<file path="config.mk">
export PLATFORM = asap7
export DESIGN_NAME = multicycle_ctrl
export DESIGN_NICKNAME = d
export VERILOG_FILES = /design/src/rtl/multicycle_ctrl.sv
export SDC_FILE = /design/constraint.sdc
export NUM_CORES = 1
export LEC_CHECK = 0
export BUFFER_PORTS_ARGS = -buffer_cell BUFx3_ASAP7_75t_R
export CAP_MARGIN = 40
export CORE_ASPECT_RATIO = 0.7
export CORE_MARGIN = 1.5
export CORE_UTILIZATION = 58
export CORNER = TC
export CTS_CLUSTER_SIZE = 24
export DETAILED_ROUTE_END_ITERATION = 16
export PLACE_DENSITY = 0.87
export SETUP_SLACK_MARGIN = 20.0
export SLEW_MARGIN = 40
export SYNTH_ARGS = -nofsm -noshare
export SYNTH_HDL_FRONTEND = slang
export SYNTH_SLANG_ARGS = --single-unit
</file>
<file path="constraint.sdc">
# times in ps, capacitances in fF
create_clock -name clk -period 595 [get_ports clk]
set_input_delay 59.5 -clock clk [delete_from_list [all_inputs] [get_ports clk]]
set_output_delay 59.5 -clock clk [all_outputs]
set_load 1 [all_outputs]
</file>
<file path="src/rtl/multicycle_ctrl.sv">
// Multi-cycle main controller for the RV32I lw/sw/beq/add/sub/and/or subset.
// Moore decode of a one-hot-free 4-bit state plus cycle and retired-instruction counters.
module multicycle_ctrl #(
    parameter int CNT_W = 32
) (
    input  logic             clk,
    input  logic             rst,
    input  logic [31:0]      instr,
    input  logic             mem_ready,
    output logic             pcwrite,
    output logic             branch,
    output logic             pcsrc,
    output logic             iord,
    output logic             memread,
    output logic             memwrite,
    output logic             irwrite,
    output logic             memtoreg,
    output logic             regwrite,
    output logic             alusrca,
    output logic [1:0]       alusrcb,
    output logic [3:0]       aluctrl,
    output logic [3:0]       state,
    output logic             retire,
    output logic             illegal,
    output logic [CNT_W-1:0] cycle_cnt,
    output logic [CNT_W-1:0] instret_cnt
);

    typedef enum logic [3:0] {
        S_FETCH  = 4'd0,
        S_DECODE = 4'd1,
        S_MEMADR = 4'd2,
        S_MEMRD  = 4'd3,
        S_LDWB   = 4'd4,
        S_MEMWR  = 4'd5,
        S_EXEC   = 4'd6,
        S_RWB    = 4'd7,
        S_BEQ    = 4'd8
    } state_e;

    localparam logic [6:0] OP_LW  = 7'b0000011;
    localparam logic [6:0] OP_SW  = 7'b0100011;
    localparam logic [6:0] OP_BEQ = 7'b1100011;
    localparam logic [6:0] OP_R   = 7'b0110011;

    localparam logic [3:0] ALU_AND = 4'b0000;
    localparam logic [3:0] ALU_OR  = 4'b0001;
    localparam logic [3:0] ALU_ADD = 4'b0010;
    localparam logic [3:0] ALU_SUB = 4'b0110;

    state_e           state_q, state_d;
    logic [CNT_W-1:0] cycle_q, instret_q;
    logic [6:0]       opcode;
    logic [3:0]       r_alu;
    logic             unused_instr;

    assign opcode       = instr[6:0];
    assign unused_instr = ^{instr[31], instr[29:15], instr[11:7]};

    // Unrecognised funct combinations fall back to add.
    always_comb begin
        r_alu = ALU_ADD;
        case ({instr[30], instr[14:12]})
            4'b1000: r_alu = ALU_SUB;
            4'b0111: r_alu = ALU_AND;
            4'b0110: r_alu = ALU_OR;
            default: r_alu = ALU_ADD;
        endcase
    end

    always_comb begin
        state_d  = S_FETCH;
        pcwrite  = 1'b0;
        branch   = 1'b0;
        pcsrc    = 1'b0;
        iord     = 1'b0;
        memread  = 1'b0;
        memwrite = 1'b0;
        irwrite  = 1'b0;
        memtoreg = 1'b0;
        regwrite = 1'b0;
        alusrca  = 1'b0;
        alusrcb  = 2'b00;
        aluctrl  = ALU_ADD;
        retire   = 1'b0;
        illegal  = 1'b0;
        case (state_q)
            S_FETCH: begin
                memread = 1'b1;
                alusrcb = 2'b01;
                irwrite = mem_ready;
                pcwrite = mem_ready;
                state_d = mem_ready ? S_DECODE : S_FETCH;
            end
            S_DECODE: begin
                alusrcb = 2'b10;
                case (opcode)
                    OP_LW, OP_SW: state_d = S_MEMADR;
                    OP_R:         state_d = S_EXEC;
                    OP_BEQ:       state_d = S_BEQ;
                    default: begin
                        illegal = 1'b1;
                        state_d = S_FETCH;
                    end
                endcase
            end
            S_MEMADR: begin
                alusrca = 1'b1;
                alusrcb = 2'b10;
                state_d = (opcode == OP_SW) ? S_MEMWR : S_MEMRD;
            end
            S_MEMRD: begin
                iord    = 1'b1;
                memread = 1'b1;
                state_d = mem_ready ? S_LDWB : S_MEMRD;
            end
            S_LDWB: begin
                regwrite = 1'b1;
                memtoreg = 1'b1;
                retire   = 1'b1;
            end
            S_MEMWR: begin
                iord     = 1'b1;
                memwrite = 1'b1;
                retire   = mem_ready;
                state_d  = mem_ready ? S_FETCH : S_MEMWR;
            end
            S_EXEC: begin
                alusrca = 1'b1;
                aluctrl = r_alu;
                state_d = S_RWB;
            end
            S_RWB: begin
                regwrite = 1'b1;
                retire   = 1'b1;
            end
            S_BEQ: begin
                alusrca = 1'b1;
                aluctrl = ALU_SUB;
                branch  = 1'b1;
                pcsrc   = 1'b1;
                retire  = 1'b1;
            end
            default: state_d = S_FETCH;
        endcase
        // Reset suppresses every side-effecting strobe, even mid-wait.
        if (rst) begin
            pcwrite  = 1'b0;
            branch   = 1'b0;
            memread  = 1'b0;
            memwrite = 1'b0;
            irwrite  = 1'b0;
            regwrite = 1'b0;
            retire   = 1'b0;
            illegal  = 1'b0;
        end
    end

    always_ff @(posedge clk) begin
        if (rst) begin
            state_q   <= S_FETCH;
            cycle_q   <= '0;
            instret_q <= '0;
        end else begin
            state_q <= state_d;
            cycle_q <= cycle_q + CNT_W'(1);
            if (retire) instret_q <= instret_q + CNT_W'(1);
        end
    end

    assign state       = state_q;
    assign cycle_cnt   = cycle_q;
    assign instret_cnt = instret_q;

endmodule

</file>
Yosys cells after proc, flatten, opt, wreduce, memory -nomap -nowiden
Cells that the tools add are included.
{ "word_totals": {"reg_bits": 68, "latchBits": 0, "ram_bits": 0, "romBits": 0, "in_bits": 35, "out_inout_bits": 86, "word_cells": 56, "mem_count": 0} }
{ "classes": {"addsub": 2, "n_mul": 0, "div": 0, "order_cmp": 0, "n_eq_ne": 15, "n_shift": 0, "mux": 27, "n_bitwise": 0, "reduce_logical": 9} }
{ "ops": {"columns": ["operator", "count"], "rows": [
  ["adder 32 x 1 -> 32 bit, second input constant", 2],
  ["== test 4 x 3 -> 1 bit, second input constant", 6],
  ["case mux 4 bit (6 select lines)", 1],
  ["2-to-1 mux 1 bit", 18],
  ["== test 7 x 6 -> 1 bit, second input constant", 2],
  ["case mux 4 bit (3 select lines)", 1],
  ["OR reduction 2 bit", 5],
  ["2-to-1 mux 3 bit", 3],
  ["case mux 3 bit (3 select lines)", 1],
  ["== test 4 x 2 -> 1 bit, second input constant", 2],
  ["== test 4 bit, second input constant", 2],
  ["case mux 4 bit (2 select lines)", 1],
  ["== test 7 x 2 -> 1 bit, second input constant", 1],
  ["== test 7 bit, second input constant", 1],
  ["OR reduction 3 bit", 2],
  ["== test 4 x 1 -> 1 bit, second input constant", 1],
  ["logical NOT 4 bit", 1],
  ["case mux 2 bit (2 select lines)", 1],
  ["OR reduction 4 bit", 1],
  ["case mux 1 bit (2 select lines)", 1]
]} }

Logic depth before layout (Yosys ltp)
Gate-level depths: netlist of run 1.
{ "depth": {"word_depth": 5, "mapped_depth": 8, "mapped_depth_nobuf": 6} }

Worst setup path after synthesis of run 1
OpenSTA, ideal clock, no wires.
{ "synth_timing": {"path_type": "register to register", "startpoint": "reg cycle_q[3] (netlist: cycle_cnt[3])", "endpoint": "reg cycle_q[28] (netlist: cycle_cnt[28])", "setup_ps": 20.2, "t_arrival_ps": 290.6, "required_ps": 574.8, "slack_ps": 284.3, "path_stages_with_launch": 7, "path_buffers": 1, "period_less_slack_ps": 310.7, "path_cell_list": "DFFHQNx1 OR5x1 OR4x1 BUFx6f OR4x1 OAI21x1 AND3x2"} }
{ "synth_via": {"elab_chain_len": 1} }
{ "synth_lines": {"columns": ["item", "line", "text"], "rows": [
  ["start: declaration", "52", "logic [CNT_W-1:0] cycle_q, instret_q;"],
  ["start signal: assignment", "166", "cycle_q <= cycle_q + CNT_W'(1);"],
  ["adder 32 x 1 -> 32 bit", "166", null]
]} }
Every way passes these cells.
A chain may end at the register's enable or synchronous reset.

Worst setup path in the final report of run 1
{ "layout_timing": {"startpoint": "reg state_q[3] (netlist: state[3])", "endpoint": "out retire"} }
{ "layout_via": {"elab_chain_len": 4, "elab_cells_between_ends": 7, "cone_classes": "4 x eq/ne; 2 x mux; 1 x reduce/logical"} }
{ "layout_lines": {"columns": ["item", "line", "text"], "rows": [
  ["start: declaration", "51", "state_e state_q, state_d;"],
  ["start signal: assignment", "165", "state_q <= state_d;"],
  ["== test 4 bit or == test 4 x 3 -> 1 bit (tied branches)", "87", "case (state_q)"],
  ["OR reduction 3 bit (no source line)", null, null],
  ["case mux 1 bit (2 select lines) (*)", "87", null],
  ["2-to-1 mux 1 bit (*)", "147", "if (rst) begin"],
  ["end: declaration", "23", "output logic retire,"]
]} }
Every way passes the cells marked *; elsewhere a longest branch is shown, timed or not.

==> summary.txt, run 1 <==
Run status
  • Outcome: complete, no violations

STA
  • Slew headroom: 56.1%
  • Peak Freq: 2310 MHz
  • Setup repair after global routing missed its margin: false
  • Final hold slack: 18.2 ps
  • Final min period: between 400 and 500 ps
  • Final setup violation count: 0
  • Period Utilization, post-route: 72.8%
  • Slew Viols, Final: 0
  • Setup Skew: 4.29 ps
  • Final hold vios: 0
  • PnR worst setup slack: approximately 160 ps
  • Worst-Margin Slew: 141 ps
  • Setup TNS Final: 0 ps

Critical path
  • Top cell by count, worst path: INVx1
  • Largest delay share family, worst path: buffers and inverters
  • Crit-path cells: INVx1 -> OR3x1 -> OA21x2 -> INVx1 -> BUFx3
  • Critical Path RT: 536 ps
  • Reg-to-reg endpoint: instret_cnt[28]
  • Reg2reg path depth: 6
  • Critical path fanouts, max: 15
  • Crit start category: flop
  • Worst path bufs/invs: 3
  • CP max stage cell: DFFHQNx1
  • Critical path endpoint category: primary output
  • Flop2flop setup slack: 235 ps
  • WP data arrival: 374 ps
  • Critical R2R Launch: state[3]
  • Setup CP Type: reg2out
  • Max incr delay on CP: around 90 ps

Placement
  • Post-Place Setup Slack: about 230 ps
  • Buffers on Ports: 98
  • RePlAce Congestion: 0.564
  • DP HPWL: 972 um

Power and ir drop
  • P_int: 0.198 mW
  • Share of total power in the clock network: 40.1%
  • VDD IR-drop max: 1320 uV
  • Psw: roughly 0.064 mW
  • Comb pwr share: 7.5%
  • Final Power: 0.262 mW
  • Reg power frac: 52.4%
  • Pwr/cell area: 3850 nW/um^2
  • Switching portion of total power: 24.4%
  • P_leak: 69.1 nW

Die
  • # IOs: 121
  • Die area: 170 sq um
  • Initial core utilization: 60.0%
  • Core area: 96.7 sq um
  • Chip width: around 15 um
  • Die span in y: 11.4 um
  • Core Rows: 30

Drt
  • DR DRC count: 0
  • TritonRoute pass-1 iters: 4
  • DR vias/cell: 7.43
  • Routed WL per cell: 1.97 um
  • Final WL: 1.29 mm
  • Initial DRC count: around 130
  • Via count: ~4900
  • Routed Antenna Nets: 0

Min path
  • Hold WC Path Type: in2reg
  • Hold path depth: 2
  • Hold Path End: state[3]
  • Hold_sp: instr[6]

Clock network
  • CTS tree: built
  • Reg clk slew, reported paths: 24 ps
  • H-tree depth: 3
  • Post-CTS Setup Inserts: 0
  • Maximum buffer depth of the clock tree: 2
  • Clk root buf: BUFx4
  • Skew-Pair Late Insertion Delay: 63 ps
  • Num CTS Buffers: 9
  • Clk sink count: 68
  • Hold_buf cts: 0
  • Resize count post-CTS: 0

GRT
  • Largest net degree at the start of global routing: 51
  • Vias in the first global route: 4334
  • GRT Residual Overflow: 0
  • First-pass GRT wire length: just over 2 mm
  • Gr usage total: 9.32%

Yosys
  • Synth warn: 1
  • Register area share after synthesis: 34.2%
  • Syn Nets: 545
  • #FFs+latches synth: 68
  • Syn_area_per_cell: between 0.1 and 0.15 sq um
  • Yosys cell types: 31
  • Post-synthesis cell area: 58.0 sq um
  • Syn Inst Count: slightly above 500

Finish
  • Synthesis-to-finish area growth: 17.2%
  • Ant diodes: 0
  • Fillers: 536
  • Final nets: 624
  • Share of layout cells above drive strength 1: 29.5%

Flow run
  • Max-Cap Viols: 0
[final cells by class]
| type | instances | area [sq um] | area share [%] |
|---|---|---|---|
| multi-input cells | 321 | 31.9 | 46.9 |
| repair buffers | 99 | 8.66 | 12.7 |
| flip-flops and latches | 68 | 19.8 | 29.2 |
| clock inverters | 4 | 0.335 | 0.493 |
| inverters | 89 | 3.89 | 5.73 |
| well taps | 60 | 1.75 | 2.57 |
| tie cells | 1 | 0.0437 | 0.0643 |
| clock buffers | 12 | 1.59 | 2.34 |
[cells in the mapped netlist]
master    number  area, sq um
AOI221x1       1        0.204
OR5x1         13         1.52
OA211x2        9         1.05
NAND3x1        2        0.321
NOR2x1        32         2.80
AND3x1        32         2.80
BUFx2         30         2.19
AOI211x1       1        0.175
NAND2x1       18         1.57
AO32x1         1        0.117
AOI21x1        7        0.816
OAI21x1       13         1.52
TIELOx1        1       0.0437
OR2x2         15         1.31
MAJx2          1        0.131
AO21x1        34         2.97
AND3x2         2        0.204
AND5x1        12         1.40
XOR2x2         3        0.481
AND2x2        16         1.40
OR3x1         43         3.76
NOR3x1         5        0.802
AO22x1         1        0.131
INVx1         89         3.89
AOI22x1        1        0.146
DFFHQNx1      68         19.8
BUFx6f         1        0.146
XNOR2x2        4        0.642
AND4x1        12         1.22
OR4x1         33         3.37
OA21x2        10         1.02
[state kept, by name, summed over array words and instances, names as in the netlist]
| register | cells |
|---|---|
| cycle_cnt | 32 |
| instret_cnt | 32 |
| state | 4 |
[power by group through the flow]
stage                     Combinational, mW  Clock, mW  Sequential [mW]
final                                0.0197      0.105            0.137
after global routing                 0.0207      0.110            0.137
after CTS                            0.0197      0.106            0.137
after detailed placement             0.0196          0            0.143
after global placement               0.0194          0            0.143
after floorplan                      0.0143          0            0.142
[worst max path at each step]
stage / from / to / slack (ps) / cells after the start
2_1_floorplan: cycle_cnt[3] / cycle_cnt[28] / 284 / 6
3_3_place_gp: rst / memread / 232 / 6
3_5_place_dp: rst / memread / 233 / 6
4_1_cts: state[3] / retire / 165 / 5
5_1_grt: state[3] / retire / 149 / 5
6_report: state[3] / retire / 162 / 5
[cells in the final DEF, fill, tap and decap left out, drive strengths merged]
| cell type | netlist | layout |
|---|---|---|
| BUF | 31 | 111 |
| INV | 89 | 93 |
| DFFHQN | 68 | 68 |
| OR3 | 43 | 43 |
| AO21 | 34 | 34 |
| AND3 | 34 | 34 |
| OR4 | 33 | 33 |
| NOR2 | 32 | 32 |
| NAND2 | 18 | 18 |
| AND2 | 16 | 16 |
| OR2 | 15 | 15 |
| OR5 | 13 | 13 |
| OAI21 | 13 | 13 |
| AND4 | 12 | 12 |
| AND5 | 12 | 12 |
| OA21 | 10 | 10 |
| OA211 | 9 | 9 |
| AOI21 | 7 | 7 |
| NOR3 | 5 | 5 |
| XNOR2 | 4 | 4 |
| XOR2 | 3 | 3 |
| NAND3 | 2 | 2 |
| MAJ | 1 | 1 |
| AOI22 | 1 | 1 |
| AO32 | 1 | 1 |
| AO22 | 1 | 1 |
| AOI211 | 1 | 1 |
| AOI221 | 1 | 1 |
| TIELO | 1 | 1 |
[metrics by stage]
step,std cells,cell area [sq um],utilization (%)
final,654,68.0,70.3
after global routing,654,68.0,70.3
after CTS,654,68.0,70.3
after detailed placement,638,66.1,68.3
after global placement,638,66.1,68.3
after floorplan,510,58.0,-
[layer usage]
layer / part of all wire [%] / track usage, % / wire, um / vias to the layer above
M4: 16 / 5.70 / 209 / 59
M5: 2.3 / 2.16 / 30 / 0
M2: 38 / 21.4 / 493 / 2474
M1: - / - / - / 1913
M6: 0 / 0 / 0 / 0
M7: 0 / 0 / 0 / -
M3: 43 / 16.4 / 553 / 412
[cells by family (layout without fill, tap and decap cells)]
group	after synthesis	in the layout	share of synthesized area, %
fa+ha+maj	1	1	0.226
xor+xnor	7	7	1.94
other cells	1	1	0.0754
simple gates	235	235	38.8
compound gates	78	78	14.1
buf+inv	120	204	10.7
flops	68	68	34.2
Note: power is estimated with default switching activity, not from simulation.
==> run 2: changes to the inputs <==
CORE_UTILIZATION = 54   (was 58)
PLACE_DENSITY = 0.82   (was 0.87)
clock period = 430 ps   (was 595 ps; I/O delays follow)
==> summary.txt, run 2 (synthesis results as in run 1) <==
Placement
  • DP HPWL: 1.01 mm
  • Buffers on Ports: 98
  • Placed Instances: 642
  • RePlAce Congestion: a little under 0.6
  • Post-Place Setup Slack: 78.9 ps

Die
  • Initial core utilization: 56.0%
  • # IOs: 121
  • Core area: a little over 100 sq um
  • Core Rows: 31
  • Chip width: 15.4 um
  • Die area: 180 sq um
  • Die span in y: 11.7 um

Critical path
  • Critical path fanouts, max: 15
  • Critical path endpoint category: primary output
  • Largest delay share family, worst path: buffers and inverters
  • Critical Path RT: 387 ps
  • Flop2flop setup slack: ~83 ps
  • Reg2reg path depth: 5
  • Levels on crit path: 5
  • Worst path bufs/invs: 3
  • Critical R2R Launch: state[0]
  • CP max stage cell: DFFHQNx1
  • Reg-to-reg endpoint: instret_cnt[25]
  • Setup CP Type: reg2out
  • Critical Path Start: state[3]
  • Crit start category: flop
  • WP data arrival: 344 ps
  • Crit-path cells: INVx1 -> OR3x1 -> OA21x2 -> INVx2 -> BUFx3
  • Max incr delay on CP: 91 ps

STA
  • Final hold slack: 18.2 ps
  • Worst-Margin Slew: around 140 ps
  • Setup repair after global routing missed its margin: false
  • PnR worst setup slack: 42.9 ps
  • Slew headroom: 57.1%
  • Setup Skew: 4.24 ps
  • Setup TNS Final: 0 ps
  • Peak Freq: between 2000 and 3000 MHz
  • Period Utilization, post-route: 90.0%
  • Final hold vios: 0
  • Final setup violation count: 0
  • Slew Viols, Final: 0
  • Final min period: 387 ps

Finish
  • Final nets: 627
  • Ant diodes: 0
  • Share of layout cells above drive strength 1: 30.2%
  • Most common cell after layout, fill and taps aside: BUFx3
  • Highest-count cells in the layout ignoring fill and taps: 101 x BUFx3, 87 x INVx1, 68 x DFFHQNx1
  • Synthesis-to-finish area growth: 17.3%
  • Final Non-Filler Cells: 659

Drt
  • DR DRC count: 0
  • Final WL: 1.31 mm
  • M4 Wirelength: about 190 um
  • Top routing layer used: M5
  • Routed WL per cell: 1.99 um
  • WL M3: 564 um
  • Initial DRC count: 195
  • TritonRoute pass-1 iters: 4
  • DR vias/cell: 7.42
  • Via count: about 4900
  • M2 WL: about 520 um
  • Routed Antenna Nets: 0

Power and ir drop
  • VDD IR-drop max: 1660 uV
  • Final Power: ~0.34 mW
  • P_leak: 69.0 nW
  • Pwr/cell area: 5050 nW/um^2

Clock network
  • Reg clk slew, reported paths: 25 ps
  • Clk root buf: BUFx4
  • Clk sink count: approximately 70
  • Num CTS Buffers: 9
  • Skew-Pair Late Insertion Delay: 63 ps
  • CTS tree: built
  • H-tree depth: 3
  • Maximum buffer depth of the clock tree: 2

Min path
  • Hold WC Path Type: in2reg
  • Hold path depth: 3
  • Hold_sp: instr[6]
  • Hold Path End: state[3]

GRT
  • First-pass GRT wire length: ~2.1 mm
  • Gr usage total: 8.91%
  • Largest net degree at the start of global routing: 51
  • GRT Residual Overflow: 0
  • Vias in the first global route: about 4500

Run status
  • Outcome: complete, no violations

Flow run
  • Max-Cap Viols: 0
## run 2: cell types whose count changed in the layout (fill, tap and decap cells not counted), sizes merged
cell,change
INV,+2
BUF,+1
## run 2: how the worst max path moves through the flow
stage,slack [ps],to
4_1_cts,21,retire
3_3_place_gp,78,instret_cnt[30]
5_1_grt,31,retire
3_5_place_dp,79,instret_cnt[24]
2_1_floorplan,119,cycle_cnt[28]
6_report,43,retire
## run 2: final cells by class
class | instances | area (sq um)
Fill cell | 528 | 35.5
Multi-Input combinational cell | 321 | 31.9
Sequential cell | 68 | 19.8
Timing Repair Buffer | 102 | 8.91
Inverter | 89 | 3.92
Tap cell | 62 | 1.81
Clock buffer | 10 | 1.04
Clock inverter | 6 | 0.583
Tie cell | 1 | 0.0437
## run 2: report_power, final
part           switching [mW]  leakage [nW]  internal [mW]
combinational          0.0144          52.2         0.0130
sequential            0.00223          14.9          0.187
clock                  0.0764          1.93         0.0500
total                  0.0930          69.0          0.250
## run 2: through the flow
step	utilization, %	instance area (sq um)
global placement	64.1	66.3
floorplan	-	58.0
global route	65.7	68.0
finish	65.7	68.0
detailed placement	64.1	66.3
CTS	65.7	68.0
## run 2: timing repair
action                                  4_1_cts  5_1_grt
resized for setup                             0        1
hold buffers                                  1        0
setup buffers                                 0        0
hold endpoints to repair                      1        0
endpoints found under the setup margin        0        1
## run 2: worst min-delay path: cells and delay by family
family,cells,cell delay (ps)
buf+inv,2,33
simple gates,1,21
## run 2: per-layer routing
layer | global-route usage (%) | vias to the layer above
M5 | 2.20 | 0
M2 | 21.9 | 2527
M7 | 0 | -
M4 | 4.43 | 58
M1 | - | 1919
M3 | 15.2 | 389
M6 | 0 | 0
==> run 3: changes to the inputs <==
--- a/config.mk
+++ b/config.mk
@@ -17,2 +17,3 @@
 export SETUP_SLACK_MARGIN = 20.0
+export SKIP_CTS_REPAIR_TIMING = 1
 export SLEW_MARGIN = 40
--- a/constraint.sdc
+++ b/constraint.sdc
@@ -4,2 +4,2 @@
 set_output_delay 43 -clock clk [all_outputs]
-set_load 1 [all_outputs]
+set_load 5 [all_outputs]
==> summary.txt, run 3 (synthesis results as in run 1) <==
Drt
  • Routed Antenna Nets: 0
  • TritonRoute pass-1 iters: 4
  • WL M3: 570 um
  • M2 WL: around 510 um
  • Initial DRC count: 153
  • DR vias/cell: 7.41
  • Top routing layer used: M5
  • Routed WL per cell: 2.01 um
  • Via count: 4885
  • Final WL: 1.32 mm
  • M4 Wirelength: between 200 and 250 um
  • DR DRC count: 0

GRT
  • Largest net degree at the start of global routing: 28
  • Gr usage total: 9.01%
  • First-pass GRT wire length: 2.12 mm
  • Vias in the first global route: roughly 4400
  • GRT Residual Overflow: 0

Finish
  • Area taken by multi-input logic gates: between 30 and 40 sq um
  • Fillers: 554
  • Synthesis-to-finish area growth: 18.5%
  • Most common cell after layout, fill and taps aside: BUFx3
  • Share of layout cells above drive strength 1: 30.2%
  • Sequential cell area: a little under 20 sq um
  • Final nets: between 600 and 700
  • Final Non-Filler Cells: approximately 660
  • Ant diodes: 0
  • Highest-count cells in the layout ignoring fill and taps: 101 x BUFx3, 87 x INVx1, 68 x DFFHQNx1

Clock network
  • Reg clk slew, reported paths: 22 ps
  • Skew-Pair Late Insertion Delay: 63 ps
  • CTS tree: built
  • Num CTS Buffers: 9
  • H-tree depth: 3
  • Clk root buf: BUFx4
  • Clk sink count: 68
  • Maximum buffer depth of the clock tree: 2

Power and ir drop
  • VDD IR-drop max: around 2000 uV
  • Reg power frac: 48.3%
  • P_int: 0.299 mW
  • Share of total power in the clock network: 43.5%
  • P_leak: 70.2 nW
  • Switching portion of total power: 23.7%
  • Psw: 0.0931 mW
  • Comb pwr share: 8.2%
  • Pwr/cell area: 5710 nW/um^2

Critical path
  • Crit start category: flop
  • Critical Path Start: state[3]
  • Setup CP Type: reg2out
  • Max incr delay on CP: 90 ps
  • Critical path endpoint category: primary output
  • Critical Path RT: 387 ps
  • Critical path fanouts, max: 15
  • Crit-path cells: INVx1 -> OR3x1 -> OA21x2 -> INVx2 -> BUFx3
  • CP max stage cell: DFFHQNx1
  • Critical R2R Launch: state[0]
  • Worst path bufs/invs: 3
  • Flop2flop setup slack: 79 ps
  • Largest delay share family, worst path: buffers and inverters
  • WP data arrival: around 350 ps

STA
  • Peak Freq: 2550 MHz
  • Final min period: 392 ps
  • Slew Viols, Final: 0
  • Period Utilization, post-route: 91.1%
  • Final setup violation count: 0
  • Setup TNS Final: 0 ps
  • Final hold vios: 0
  • Slew headroom: a little over half
  • Setup Skew: 3.82 ps
  • Worst-Margin Slew: about 150 ps
  • Setup repair after global routing missed its margin: false

Min path
  • Hold_sp: instr[6]
  • Hold WC Path Type: in2reg

Die
  • # IOs: 121
  • Core Rows: 31
  • Die span in y: between 10 and 15 um
  • Die area: approximately 180 sq um
  • Core area: approximately 100 sq um
  • Chip width: 15.4 um
  • Initial core utilization: 56.0%

Flow run
  • Max-Cap Viols: 0

Placement
  • DP HPWL: 1.02 mm
  • Placed Instances: 642
  • RePlAce Congestion: 0.580
  • Buffers on Ports: 98

Run status
  • Outcome: complete, no violations
[run 3: tightest hold or removal path: stages]
cell and delay, ps:
BUFx2 15, BUFx3 18, AND5x1 21
[run 3: final timing paths]
path / to / cells after the start
max: retire / 5
min: state[3] / 3
max reg2reg: instret_cnt[25] / 5
min reg2reg: cycle_cnt[29] / 1
[run 3: power by group through the flow]
stage / registers, mW / clock network [mW] / logic, mW
after detailed placement: 0.198 / 0 / 0.0320
after CTS: 0.190 / 0.172 / 0.0322
after global placement: 0.198 / 0 / 0.0317
after floorplan: 0.197 / 0 / 0.0244
final: 0.190 / 0.171 / 0.0322
after global routing: 0.190 / 0.178 / 0.0337
[run 3: per-layer routing]
metal | track usage (%) | up-vias
M7 | 0 | -
M4 | 4.50 | 56
M5 | 2.16 | 0
M2 | 22.3 | 2517
M3 | 15.4 | 393
M1 | - | 1919
M6 | 0 | 0
[run 3: per-stage QoR]
| step | hold WS (ps) | total power [mW] | setup WS, ps | util (%) | instance area [sq um] |
|---|---|---|---|---|---|
| 3_5_place_dp | 58.5 | 0.230 | 76.0 | 64.1 | 66.3 |
| 3_3_place_gp | 57.5 | 0.229 | 77.0 | 64.1 | 66.3 |
| 6_report | 19.6 | 0.393 | 38.3 | 66.4 | 68.7 |
| 5_1_grt | 16.5 | 0.402 | 24.7 | 66.4 | 68.7 |
| 2_1_floorplan | 51.0 | 0.221 | 119 | - | 58.0 |
| 4_1_cts | 0.662 | 0.394 | 11.2 | 66.3 | 68.6 |
[run 3: area by class of cell]
cell class                 instances  share of cell area [%]
clock buffer                      13                    3.01
clock inverter                     3                   0.361
inverter                          89                    5.71
multi-input combinational        321                    46.4
sequential                        68                    28.9
tap                               62                    2.63
tie                                1                  0.0637
timing repair buffer             102                    13.0
